$ cat config.mk
export PLATFORM = ihp-sg13g2
export DESIGN_NAME = digit_serial_adder_flat
export DESIGN_NICKNAME = d
export VERILOG_FILES = /design/src/rtl/digit_serial_adder_if.sv /design/src/rtl/digit_serial_adder.sv /design/src/flat_wrapper.sv
export SDC_FILE = /design/constraint.sdc
export NUM_CORES = 1
export LEC_CHECK = 0
export CAP_MARGIN = 15
export CORE_MARGIN = 22
export CORE_UTILIZATION = 49
export CTS_BUF_LIST = sg13g2_buf_16
export CTS_CLUSTER_DIAMETER = 120
export DETAILED_ROUTE_END_ITERATION = 8
export DONT_BUFFER_PORTS = 1
export PLACE_DENSITY = 0.75
export SLEW_MARGIN = 0
export SYNTH_ARGS = -nofsm -noshare
export SYNTH_HDL_FRONTEND = slang
export SYNTH_SLANG_ARGS = --single-unit
$ cat constraint.sdc
create_clock -name clk -period 4 [get_ports clk]
set_clock_uncertainty 0.15 [all_clocks]
set_input_delay 0.4 -clock clk [delete_from_list [all_inputs] [get_ports clk]]
set_output_delay 0.4 -clock clk [all_outputs]
set_load 0.005 [all_outputs]
$ cat src/rtl/digit_serial_adder_if.sv
// Operand/result bundle for digit_serial_adder. Both sides use valid/ready:
// a transfer happens on a posedge where valid and ready are both high.
interface digit_serial_adder_if #(
  parameter int WIDTH = 16
);
  // Handshake: the producer raises valid and holds its payload stable until
  // the edge where ready is also high. Ready never depends on valid.
  logic             in_valid;
  logic             in_ready;
  logic [WIDTH-1:0] a;
  logic [WIDTH-1:0] b;
  logic             cin;
  logic             out_valid;
  logic             out_ready;
  logic [WIDTH-1:0] sum;
  logic             cout;
  logic             ovf;
  logic             busy;
  logic [1:0]       dbg_state;

  modport master (
    output in_valid, a, b, cin, out_ready,
    input  in_ready, out_valid, sum, cout, ovf, busy, dbg_state
  );

  modport slave (
    input  in_valid, a, b, cin, out_ready,
    output in_ready, out_valid, sum, cout, ovf, busy, dbg_state
  );
endinterface

$ cat src/rtl/digit_serial_adder.sv
// Multi-cycle adder: WIDTH-bit a + b + cin computed DIGIT bits per clock
// through one registered DIGIT-wide adder, LSB digit first.
module digit_serial_adder #(
  parameter int WIDTH = 16,
  parameter int DIGIT = 4
) (
  input logic              clk,
  input logic              rst,
  digit_serial_adder_if.slave bus
);
  localparam int N  = WIDTH / DIGIT;
  localparam int CW = (N > 1) ? $clog2(N) : 1;

  localparam logic [1:0] IDLE = 2'd0;
  localparam logic [1:0] RUN  = 2'd1;
  localparam logic [1:0] DONE = 2'd2;

  logic [1:0]       state;
  logic [WIDTH-1:0] a_sr;
  logic [WIDTH-1:0] b_sr;
  logic [WIDTH-1:0] sum_sr;
  logic             carry;
  logic [CW-1:0]    cnt;
  logic [WIDTH-1:0] sum_q;
  logic             cout_q;
  logic             ovf_q;

  logic [DIGIT:0]   dsum;
  logic             c_msb;
  logic             last;
  logic [WIDTH-1:0] sum_next;

  // One digit of the ripple chain; the carry into the digit's top bit is
  // recovered from the sum bit so ovf needs no separate chain.
  always_comb begin
    dsum  = {1'b0, a_sr[DIGIT-1:0]} + {1'b0, b_sr[DIGIT-1:0]}
          + {{DIGIT{1'b0}}, carry};
    c_msb = dsum[DIGIT-1] ^ a_sr[DIGIT-1] ^ b_sr[DIGIT-1];
    last  = (cnt == CW'(N - 1));
  end

  // New digit enters at the top; after N shifts the LSB digit sits at bit 0.
  always_comb begin
    sum_next                    = sum_sr >> DIGIT;
    sum_next[WIDTH-1 -: DIGIT]  = dsum[DIGIT-1:0];
  end

  always_ff @(posedge clk) begin
    if (rst) begin
      state  <= IDLE;
      a_sr   <= '0;
      b_sr   <= '0;
      sum_sr <= '0;
      carry  <= 1'b0;
      cnt    <= '0;
      sum_q  <= '0;
      cout_q <= 1'b0;
      ovf_q  <= 1'b0;
    end else begin
      case (state)
        IDLE: begin
          if (bus.in_valid) begin
            a_sr  <= bus.a;
            b_sr  <= bus.b;
            carry <= bus.cin;
            cnt   <= '0;
            state <= RUN;
          end
        end
        RUN: begin
          a_sr   <= a_sr >> DIGIT;
          b_sr   <= b_sr >> DIGIT;
          sum_sr <= sum_next;
          carry  <= dsum[DIGIT];
          cnt    <= cnt + 1'b1;
          if (last) begin
            // Published result only changes here, so it survives hand-off.
            sum_q  <= sum_next;
            cout_q <= dsum[DIGIT];
            ovf_q  <= c_msb ^ dsum[DIGIT];
            state  <= DONE;
          end
        end
        DONE: begin
          if (bus.out_ready) state <= IDLE;
        end
        default: state <= IDLE;
      endcase
    end
  end

  assign bus.in_ready  = (state == IDLE);
  assign bus.out_valid = (state == DONE);
  assign bus.busy      = (state == RUN) || (state == DONE);
  assign bus.sum       = sum_q;
  assign bus.cout      = cout_q;
  assign bus.ovf       = ovf_q;
  assign bus.dbg_state = state;
endmodule

$ cat src/flat_wrapper.sv
// flat-port wrapper written by rule: the top's interface ports become plain ports
module digit_serial_adder_flat 
#(
  parameter int WIDTH = 16,
  parameter int DIGIT = 4
)
  (clk, rst, bus_in_valid, bus_a, bus_b, bus_cin, bus_out_ready, bus_in_ready, bus_out_valid, bus_sum, bus_cout, bus_ovf, bus_busy, bus_dbg_state);
  digit_serial_adder_if #(.WIDTH(WIDTH)) bus_i ();
  input logic clk;
  input logic rst;
  input wire logic [$bits(bus_i.in_valid)-1:0] bus_in_valid;
  input wire logic [$bits(bus_i.a)-1:0] bus_a;
  input wire logic [$bits(bus_i.b)-1:0] bus_b;
  input wire logic [$bits(bus_i.cin)-1:0] bus_cin;
  input wire logic [$bits(bus_i.out_ready)-1:0] bus_out_ready;
  output wire logic [$bits(bus_i.in_ready)-1:0] bus_in_ready;
  output wire logic [$bits(bus_i.out_valid)-1:0] bus_out_valid;
  output wire logic [$bits(bus_i.sum)-1:0] bus_sum;
  output wire logic [$bits(bus_i.cout)-1:0] bus_cout;
  output wire logic [$bits(bus_i.ovf)-1:0] bus_ovf;
  output wire logic [$bits(bus_i.busy)-1:0] bus_busy;
  output wire logic [$bits(bus_i.dbg_state)-1:0] bus_dbg_state;
  assign bus_i.in_valid = bus_in_valid;
  assign bus_i.a = bus_a;
  assign bus_i.b = bus_b;
  assign bus_i.cin = bus_cin;
  assign bus_i.out_ready = bus_out_ready;
  assign bus_in_ready = bus_i.in_ready;
  assign bus_out_valid = bus_i.out_valid;
  assign bus_sum = bus_i.sum;
  assign bus_cout = bus_i.cout;
  assign bus_ovf = bus_i.ovf;
  assign bus_busy = bus_i.busy;
  assign bus_dbg_state = bus_i.dbg_state;
  digit_serial_adder #(.WIDTH(WIDTH), .DIGIT(DIGIT)) u_core (.clk(clk), .rst(rst), .bus(bus_i));
endmodule
== Word level (Yosys, flattened, before mapping) ==
Index checks and enable logic that the tools add are counted.
Cells by class
  divide/modulo/power cells: 0
  shift-type cells: 0
  bitwise logic cells: 3
  equal/unequal tests: 6
  order comparisons: 0
  reductions and logical operators: 6
  mux-type cells: 12
  multipliers: 0
  add/subtract/negate cells: 3
Operator list (count)
  case mux 16 bit (2 select lines): 2
  two-way mux 16 bit: 2
  two-way mux 2 bit: 4
  case mux 2 bit (3 select lines): 1
  adder 4 x 4 -> 5 bit: 1
  adder 5 x 1 -> 5 bit: 1
  equality test 2 bit, second input constant: 2
  != test 2 bit, second input constant: 2
  case mux 2 bit (2 select lines): 1
  AND reduction 2 bit: 2
  AND reduction 3 bit: 1
  bitwise XOR 1 bit: 3
  adder 2 x 1 -> 2 bit, second input constant: 1
  equality test 2 x 1 -> 1 bit, second input constant: 1
  logical NOT 2 bit: 1
  != test 2 x 1 -> 1 bit, second input constant: 1
  case mux 1 bit (2 select lines): 1
  nonzero test 2 bit: 1
  logical OR 1 bit: 1
  two-way mux 1 bit: 1
Storage, ports and cells
  input port bits: 37
  latch bits: 0
  register bits: 71
  output and inout port bits: 23
  RAM bits: 0
  memories kept: 0
  logic and storage cells: 39
  bits in read-only memories: 0

== Longest topological paths before layout ==
Gate-level depths: netlist (run 1).
  depth after elaboration: 5
  gate-level depth with buffers: 8
  gate-level depth less buffers: 5

== Worst setup path before layout (run 1) ==
OpenSTA, ideal clock, no wires.
  kind: register to output
  start point: register u_core.state[0], in the netlist u_core.bus.dbg_state[0]
  end point: output port bus_busy
  stages on the path, launching flop included: 7
  path slack: 2635 ps
  data arrival time: 815 ps
  path through: dfrbpq_1 buf_2 nand2b_1 buf_2 buf_2 buf_1 nand2b_1
Between the ends
  longest elaborated chain between the ends: 2
  elaborated cells between the ends (all ways): 3
  those cells by class: eq/ne: 2; reduce/logical: 1
Ends and longest elaborated chain
  start: declaration: line digit_serial_adder.sv:18  | logic [1:0] state;
  start signal: assignment: line digit_serial_adder.sv:50  | state <= IDLE;
  start signal: assignment: line digit_serial_adder.sv:67  | state <= RUN;
  start signal: assignment: line digit_serial_adder.sv:81  | state <= DONE;
  equality test 2 x 1 -> 1 bit or equality test 2 bit (tied branches): line digit_serial_adder.sv:94  | assign bus.busy = (state == RUN) || (state == DONE);
  logical OR 1 bit (*): line digit_serial_adder.sv:94
  end: declaration: line flat_wrapper.sv:21  | output wire logic [$bits(bus_i.busy)-1:0] bus_busy;
Every way passes the cells marked *; elsewhere a longest branch is shown, timed or not.

== Worst setup path after layout (run 1) ==
  start point: register u_core.state[0], in the netlist u_core.bus.dbg_state[0]
  end point: register u_core.sum_q[0], in the netlist u_core.bus.sum[0]
Between the ends
  longest elaborated chain between the ends: 2
Ends and longest elaborated chain
  equality test 2 x 1 -> 1 bit: line digit_serial_adder.sv:60  | case (state)
  AND reduction 2 bit (no line)
  end signal: assignment: line digit_serial_adder.sv:78  | sum_q <= sum_next;
  end: declaration: line digit_serial_adder.sv:24  | logic [WIDTH-1:0] sum_q;
Every way passes these cells.
A chain may end at the register's enable or synchronous reset.

==> out/metrics.csv, run 1 <==
metric;value;unit
status;complete, but fails checks;
failing checks;max-fanout violations;
Synth Register Bits;67;
drt drc;0;
row count;28;
Max Buffers Root-to-Sink;2;
CP peak stage delay;0.28;ns
DR vias/cell;5.45;
MaxCap Viol Count;0;
Max Slew Vio Count;0;
DR WL Metal3;4720;µm
core area;11600;µm²
CP startpoint kind;flop;
antenna fix cells;0;
Mean Syn Cell Area;15.5;µm²
Via Count;2582;
Post-Syn Instances;379;
Worst Path Arrival;1.68;ns
Post-CTS Setup Inserts;0;
Fin. Hold Viols;0;
unrepaired setup endpoints after global routing;no;
wire per inst;23.0;µm
max-fanout violation count;1;
worst reg2reg path depth;7;
Metal4 WL post-DR;179;µm
port bufs;0;
WL Metal2;5980;µm
Slew HR;0.830;
Die Y;154;µm
share of layout cells above drive strength 1;0.0380;
Total GRT Usage;0.0664;
maximum clock frequency;576;MHz
clock sinks;67;
gpl congestion;0.523;
final setup fails;0;
Worst Path Max Fanout;8;
post-route cell area;7190;µm²
DP Area;6350;µm²
initial antenna violation count;0;
area grow syn2layout;22.2;%
n_taps;0;
Hold Startpoint;rst;
Worst Tran Pin Value;0.425;ns
hold path cells;1;
PD cells;264;nW/µm²
DP HPWL;8190;µm
Yosys cell types;22;
vias in the first global route;2674;
Setup Crit Path Kind;flop to flop;
critical path's slowest cell;nor2b_1;
Die ar.;23600;µm²
register area share after synthesis;0.558;
Nets;500;
Clock transition at path regs;0.02;ns
final wirelength;10900;µm
CTS root buf;buf_16;
LEAKAGE;312;nW
clock latency on the worst-skew pair;0.21;ns
chip width;154;µm
highest routed layer;Metal4;
H-tree Lvls;4;
CTS Hold Buffers Added;0;
Critical Path Sink Type;flop;
CP Cell Sequence;nor2b_1, buf_1, and3_1, buf_1, buf_1, nand2_1, a21oi_1;
post-cts resize count;0;
Setup crit start;u_core.bus.dbg_state[0];
CTS Buf Count;17;
HP Class;input port to flop;
CTS tree;done;
warnings from Yosys;1;
Initial DRC Count;121;
io pins;60;
first-pass GRT wire length;17500;µm
Worst R2R Start;u_core.bus.dbg_state[0];
Antenna Nets Post-Route;0;
Data required, critical path;3.94;ns
starting density of the core;0.508;
most used cell, CP;buf_1;
final critical-path required period;1.74;ns
part of the cycle the worst path needs;0.434;
Mapped Area;5890;µm²
Worst VDD drop;2.77;mV
largest net degree at the start of global routing;66;
total grt overflow;0;
Initial DRT Pass Iterations;4;
Fin Setup TNS;0;ns
## metal layers
layer   global-route usage  vias to the layer above
Metal5                   0                        -
Metal4                   0                        0
Metal3              0.0997                       32
Metal2               0.175                     1127
Metal1                   -                     1423
## metrics by stage
step | utilization | cells | total power, mW | worst slack (ns) | hold slack (ns)
2_1_floorplan | - | 445 | 1.02 | 2.63 | 0.123
3_3_place_gp | 0.548 | 444 | 1.03 | 2.37 | 0.129
3_5_place_dp | 0.548 | 444 | 1.03 | 2.28 | 0.131
4_1_cts | 0.621 | 474 | 1.90 | 2.28 | 0.0913
5_1_grt | 0.621 | 474 | 1.95 | 2.13 | 0.0714
6_report | 0.621 | 474 | 1.90 | 2.26 | 0.0932
## sequential cells by signal (all words and copies together), names as in the netlist
signal                count
u_core.a_sr              16
u_core.b_sr              16
u_core.bus.sum           16
u_core.sum_sr            12
u_core.bus.dbg_state      2
u_core.cnt                2
u_core.bus.cout           1
u_core.bus.ovf            1
u_core.carry              1
## cells by family (layout without fill, tap and decap cells)
logic type / after synthesis / in the layout / share of synthesized area
compound gates: 112 / 112 / 0.177
simple gates: 159 / 159 / 0.202
xor+xnor: 8 / 8 / 0.0197
flops: 67 / 67 / 0.558
buf+inv: 31 / 60 / 0.0385
other cells: 1 / 67 / 0.00123
mux: 1 / 1 / 0.00339
## cells in the final DEF, fill, tap and decap left out
cell type and n:
a21o_1 1, a21oi_1 88, a221oi_1 1, a22oi_1 11, and2_1 2, and3_1 2
buf_1 26, buf_16 17, dfrbpq_1 67, inv_1 17, mux2_2 1, nand2_1 102
nand2b_1 3, nand3_1 2, nor2_1 41, nor2b_1 3, nor3_1 2, o21ai_1 11
or2_1 2, tiehi 67, xnor2_1 6, xor2_1 2
## path summary, 6_finish.rpt
kind                              to  slack, ns
hold / removal    u_core.bus.sum[10]       0.09
setup / recovery   u_core.bus.sum[0]       2.26
setup reg to reg   u_core.bus.sum[0]       2.26
hold reg to reg    u_core.bus.sum[3]       0.13
## area by class of cell
type	count	area (µm²)
Tie cell	67	486
Multi-Input combinational cell	280	2370
Inverter	4	21.8
Fill cell	604	4390
Sequential cell	67	3280
Clock inverter	13	70.8
Clock buffer	17	771
Timing Repair Buffer	26	189
## critical path, delay by kind of cell, from the launching register on
kind	cells	cell delay [ns]
and+or+nand+nor	3	0.59
buffers and inverters	3	0.57
AOI/OAI and AO/OA	1	0.07
DFF	1	0.25
## Yosys cell counts
master / instances / area [µm²]
o21ai_1: 11 / 99.8
nor2_1: 41 / 298
xnor2_1: 6 / 87.1
a21oi_1: 88 / 798
nand2b_1: 3 / 27.2
nand3_1: 2 / 18.1
inv_1: 4 / 21.8
and3_1: 2 / 25.4
nor3_1: 2 / 18.1
xor2_1: 2 / 29.0
a21o_1: 1 / 12.7
nor2b_1: 3 / 27.2
nand2_1: 102 / 740
a22oi_1: 11 / 119
buf_1: 22 / 160
and2_1: 2 / 18.1
dfrbpq_1: 67 / 3280
or2_1: 2 / 18.1
tiehi: 1 / 7.26
mux2_2: 1 / 20.0
buf_2: 5 / 45.4
a221oi_1: 1 / 14.5
## report_power, final
| group | internal [mW] | switching (mW) |
|---|---|---|
| Combinational | 0.0257 | 0.0500 |
| Sequential | 0.940 | 0.0146 |
| Clock | 0.622 | 0.243 |
Note: power is estimated with default switching activity, not from simulation.
==> run 2: changes to the inputs <==
ABC_AREA = 1   (was unset)
clock period = 1.65 ns   (was 4 ns; I/O delays follow)
==> out/metrics.csv, run 2 <==
metric;value;unit
Max Slew Vio Count;0;
Slew HR;0.871;
total grt overflow;0;
final critical-path required period;1.42;ns
Die ar.;22700;µm²
PD cells;636;nW/µm²
final wirelength;10400;µm
Post-CTS Setup Inserts;0;
area grow syn2layout;34.3;%
share of layout cells above drive strength 1;0.0487;
Worst Tran Pin Value;0.323;ns
clock latency on the worst-skew pair;0.21;ns
Total GRT Usage;0.0673;
MaxCap Viol Count;0;
Int Power;3.95;mW
final setup fails;0;
Via Count;2496;
DR vias/cell;5.29;
Mean Syn Cell Area;16.7;µm²
port bufs;0;
worst reg2reg path depth;6;
Fin Setup TNS;0;ns
first-pass GRT wire length;16300;µm
DR WL Metal3;4320;µm
most frequent cell after synthesis;dfrbpq_1;
Worst Path Max Fanout;8;
Fin. Hold Viols;0;
reg-to-reg setup timing slack;0.23;ns
Die Y;151;µm
antenna fix cells;0;
largest net degree at the start of global routing;17;
Yosys top cell by area;dfrbpq_1;
io pins;60;
H-tree Lvls;4;
wire per inst;22.0;µm
Worst R2R Start;u_core.bus.dbg_state[0];
hold slack;0.00916;ns
worst reg2reg path endpoint;u_core.a_sr[12];
CTS tree;done;
Clock transition at path regs;0.02;ns
Psw;0.794;mW
post-cts resize count;0;
Metal4 WL post-DR;248;µm
Gate power share;0.064;
CTS Buf Count;17;
Critical Path Sink Type;flop;
Setup crit start;u_core.bus.dbg_state[0];
most frequent cells in the layout;dfrbpq_1, tiehi, a21oi_1, o21ai_1, inv_1;
Data required, critical path;1.58;ns
ys flop type;dfrbpq_1;
WL Metal2;5810;µm
HP Class;input port to flop;
row count;28;
CP startpoint kind;flop;
Flop pwr share;0.497;
Worst VDD drop;7.94;mV
warnings from Yosys;1;
clock sinks;67;
n_taps;0;
part of the cycle the worst path needs;0.860;
Area contributors post-synth;dfrbpq_1, a21oi_1, o21ai_1, nor2b_1, nand2_1;
Worst Path Arrival;1.35;ns
Initial DRC Count;139;
Power, Total;4.75;mW
Commonest cells post-synth;dfrbpq_1, a21oi_1, o21ai_1;
Yosys cell types;23;
CP endpoint;u_core.a_sr[12];
filler instances;513;
failing checks;max-fanout violations;
LEAKAGE;292;nW
Initial DRT Pass Iterations;4;
starting density of the core;0.495;
Nets;498;
initial antenna violation count;0;
register area share after synthesis;0.590;
Antenna Nets Post-Route;0;
maximum clock frequency;705;MHz
CTS Hold Buffers Added;32;
clock share of power;0.440;
max-fanout violation count;1;
status;complete, but fails checks;
Post-Syn Instances;333;
Mapped Area;5560;µm²
DP HPWL;7510;µm
chip width;151;µm
core area;11200;µm²
unrepaired setup endpoints after global routing;no;
CTS root buf;buf_16;
Sw Share;0.167;
gpl congestion;0.516;
vias in the first global route;2611;
drt drc;0;
Yosys top cell area share;0.590;
Max Buffers Root-to-Sink;2;
Synth Register Bits;67;
Setup Crit Path Kind;flop to flop;
## run 2: through the flow
stage / std cells / util / setup slack (ns) / area (µm²)
2_1_floorplan: 399 / - / 0.577 / 6040
3_3_place_gp: 408 / 0.542 / 0.291 / 6090
3_5_place_dp: 408 / 0.542 / 0.265 / 6090
4_1_cts: 470 / 0.664 / 0.235 / 7450
5_1_grt: 472 / 0.665 / 0.113 / 7470
6_report: 472 / 0.665 / 0.231 / 7470
## run 2: cell families (layout without fill, tap and decap cells)
logic type,count (synthesis),in the layout,share of synthesized area
compound gates,130,130,0.215
xor+xnor,6,6,0.0157
buf+inv,48,121,0.0571
flops,67,67,0.590
other cells,1,67,0.00131
simple gates,81,81,0.120
## run 2: metal layers
layer / global-route usage / up-vias / part of all wire
Metal4: 0.00147 / 0 / 0.024
Metal5: 0 / - / 0
Metal2: 0.176 / 1081 / 0.56
Metal1: - / 1374 / -
Metal3: 0.101 / 41 / 0.42
## run 2: power groups by stage
stage | Sequential (mW) | Combinational, mW | Clock (mW)
finish | 2.36 | 0.302 | 2.09
global route | 2.36 | 0.338 | 2.18
detailed placement | 2.37 | 0.243 | 0
CTS | 2.36 | 0.295 | 2.12
global placement | 2.37 | 0.237 | 0
floorplan | 2.36 | 0.196 | 0
## run 2: worst max-delay path, cell delays in order (launching register included)
cell	delay [ns]
dfrbpq_1	0.24
inv_2	0.06
a21oi_1	0.27
inv_1	0.18
buf_1	0.21
a22oi_1	0.12
nor2_1	0.05
## run 2: how the worst min path moves through the flow
stage	from	to	slack, ns	depth (start not counted)
floorplan	rst	u_core.carry	0.07	1
global placement	rst	u_core.carry	0.09	1
detailed placement	rst	u_core.carry	0.09	1
CTS	bus_b[0]	u_core.b_sr[0]	0.002	3
global route	bus_b[0]	u_core.b_sr[0]	0.01	3
finish	bus_b[0]	u_core.b_sr[0]	0.009	3
## run 2: area by class of cell
cell class | count | area [µm²] | area share
Clock buffer | 17 | 771 | 0.103
Clock inverter | 13 | 70.8 | 0.00948
Inverter | 27 | 149 | 0.0199
Multi-Input combinational cell | 217 | 1950 | 0.262
Sequential cell | 67 | 3280 | 0.440
Tie cell | 67 | 486 | 0.0651
Timing Repair Buffer | 64 | 755 | 0.101
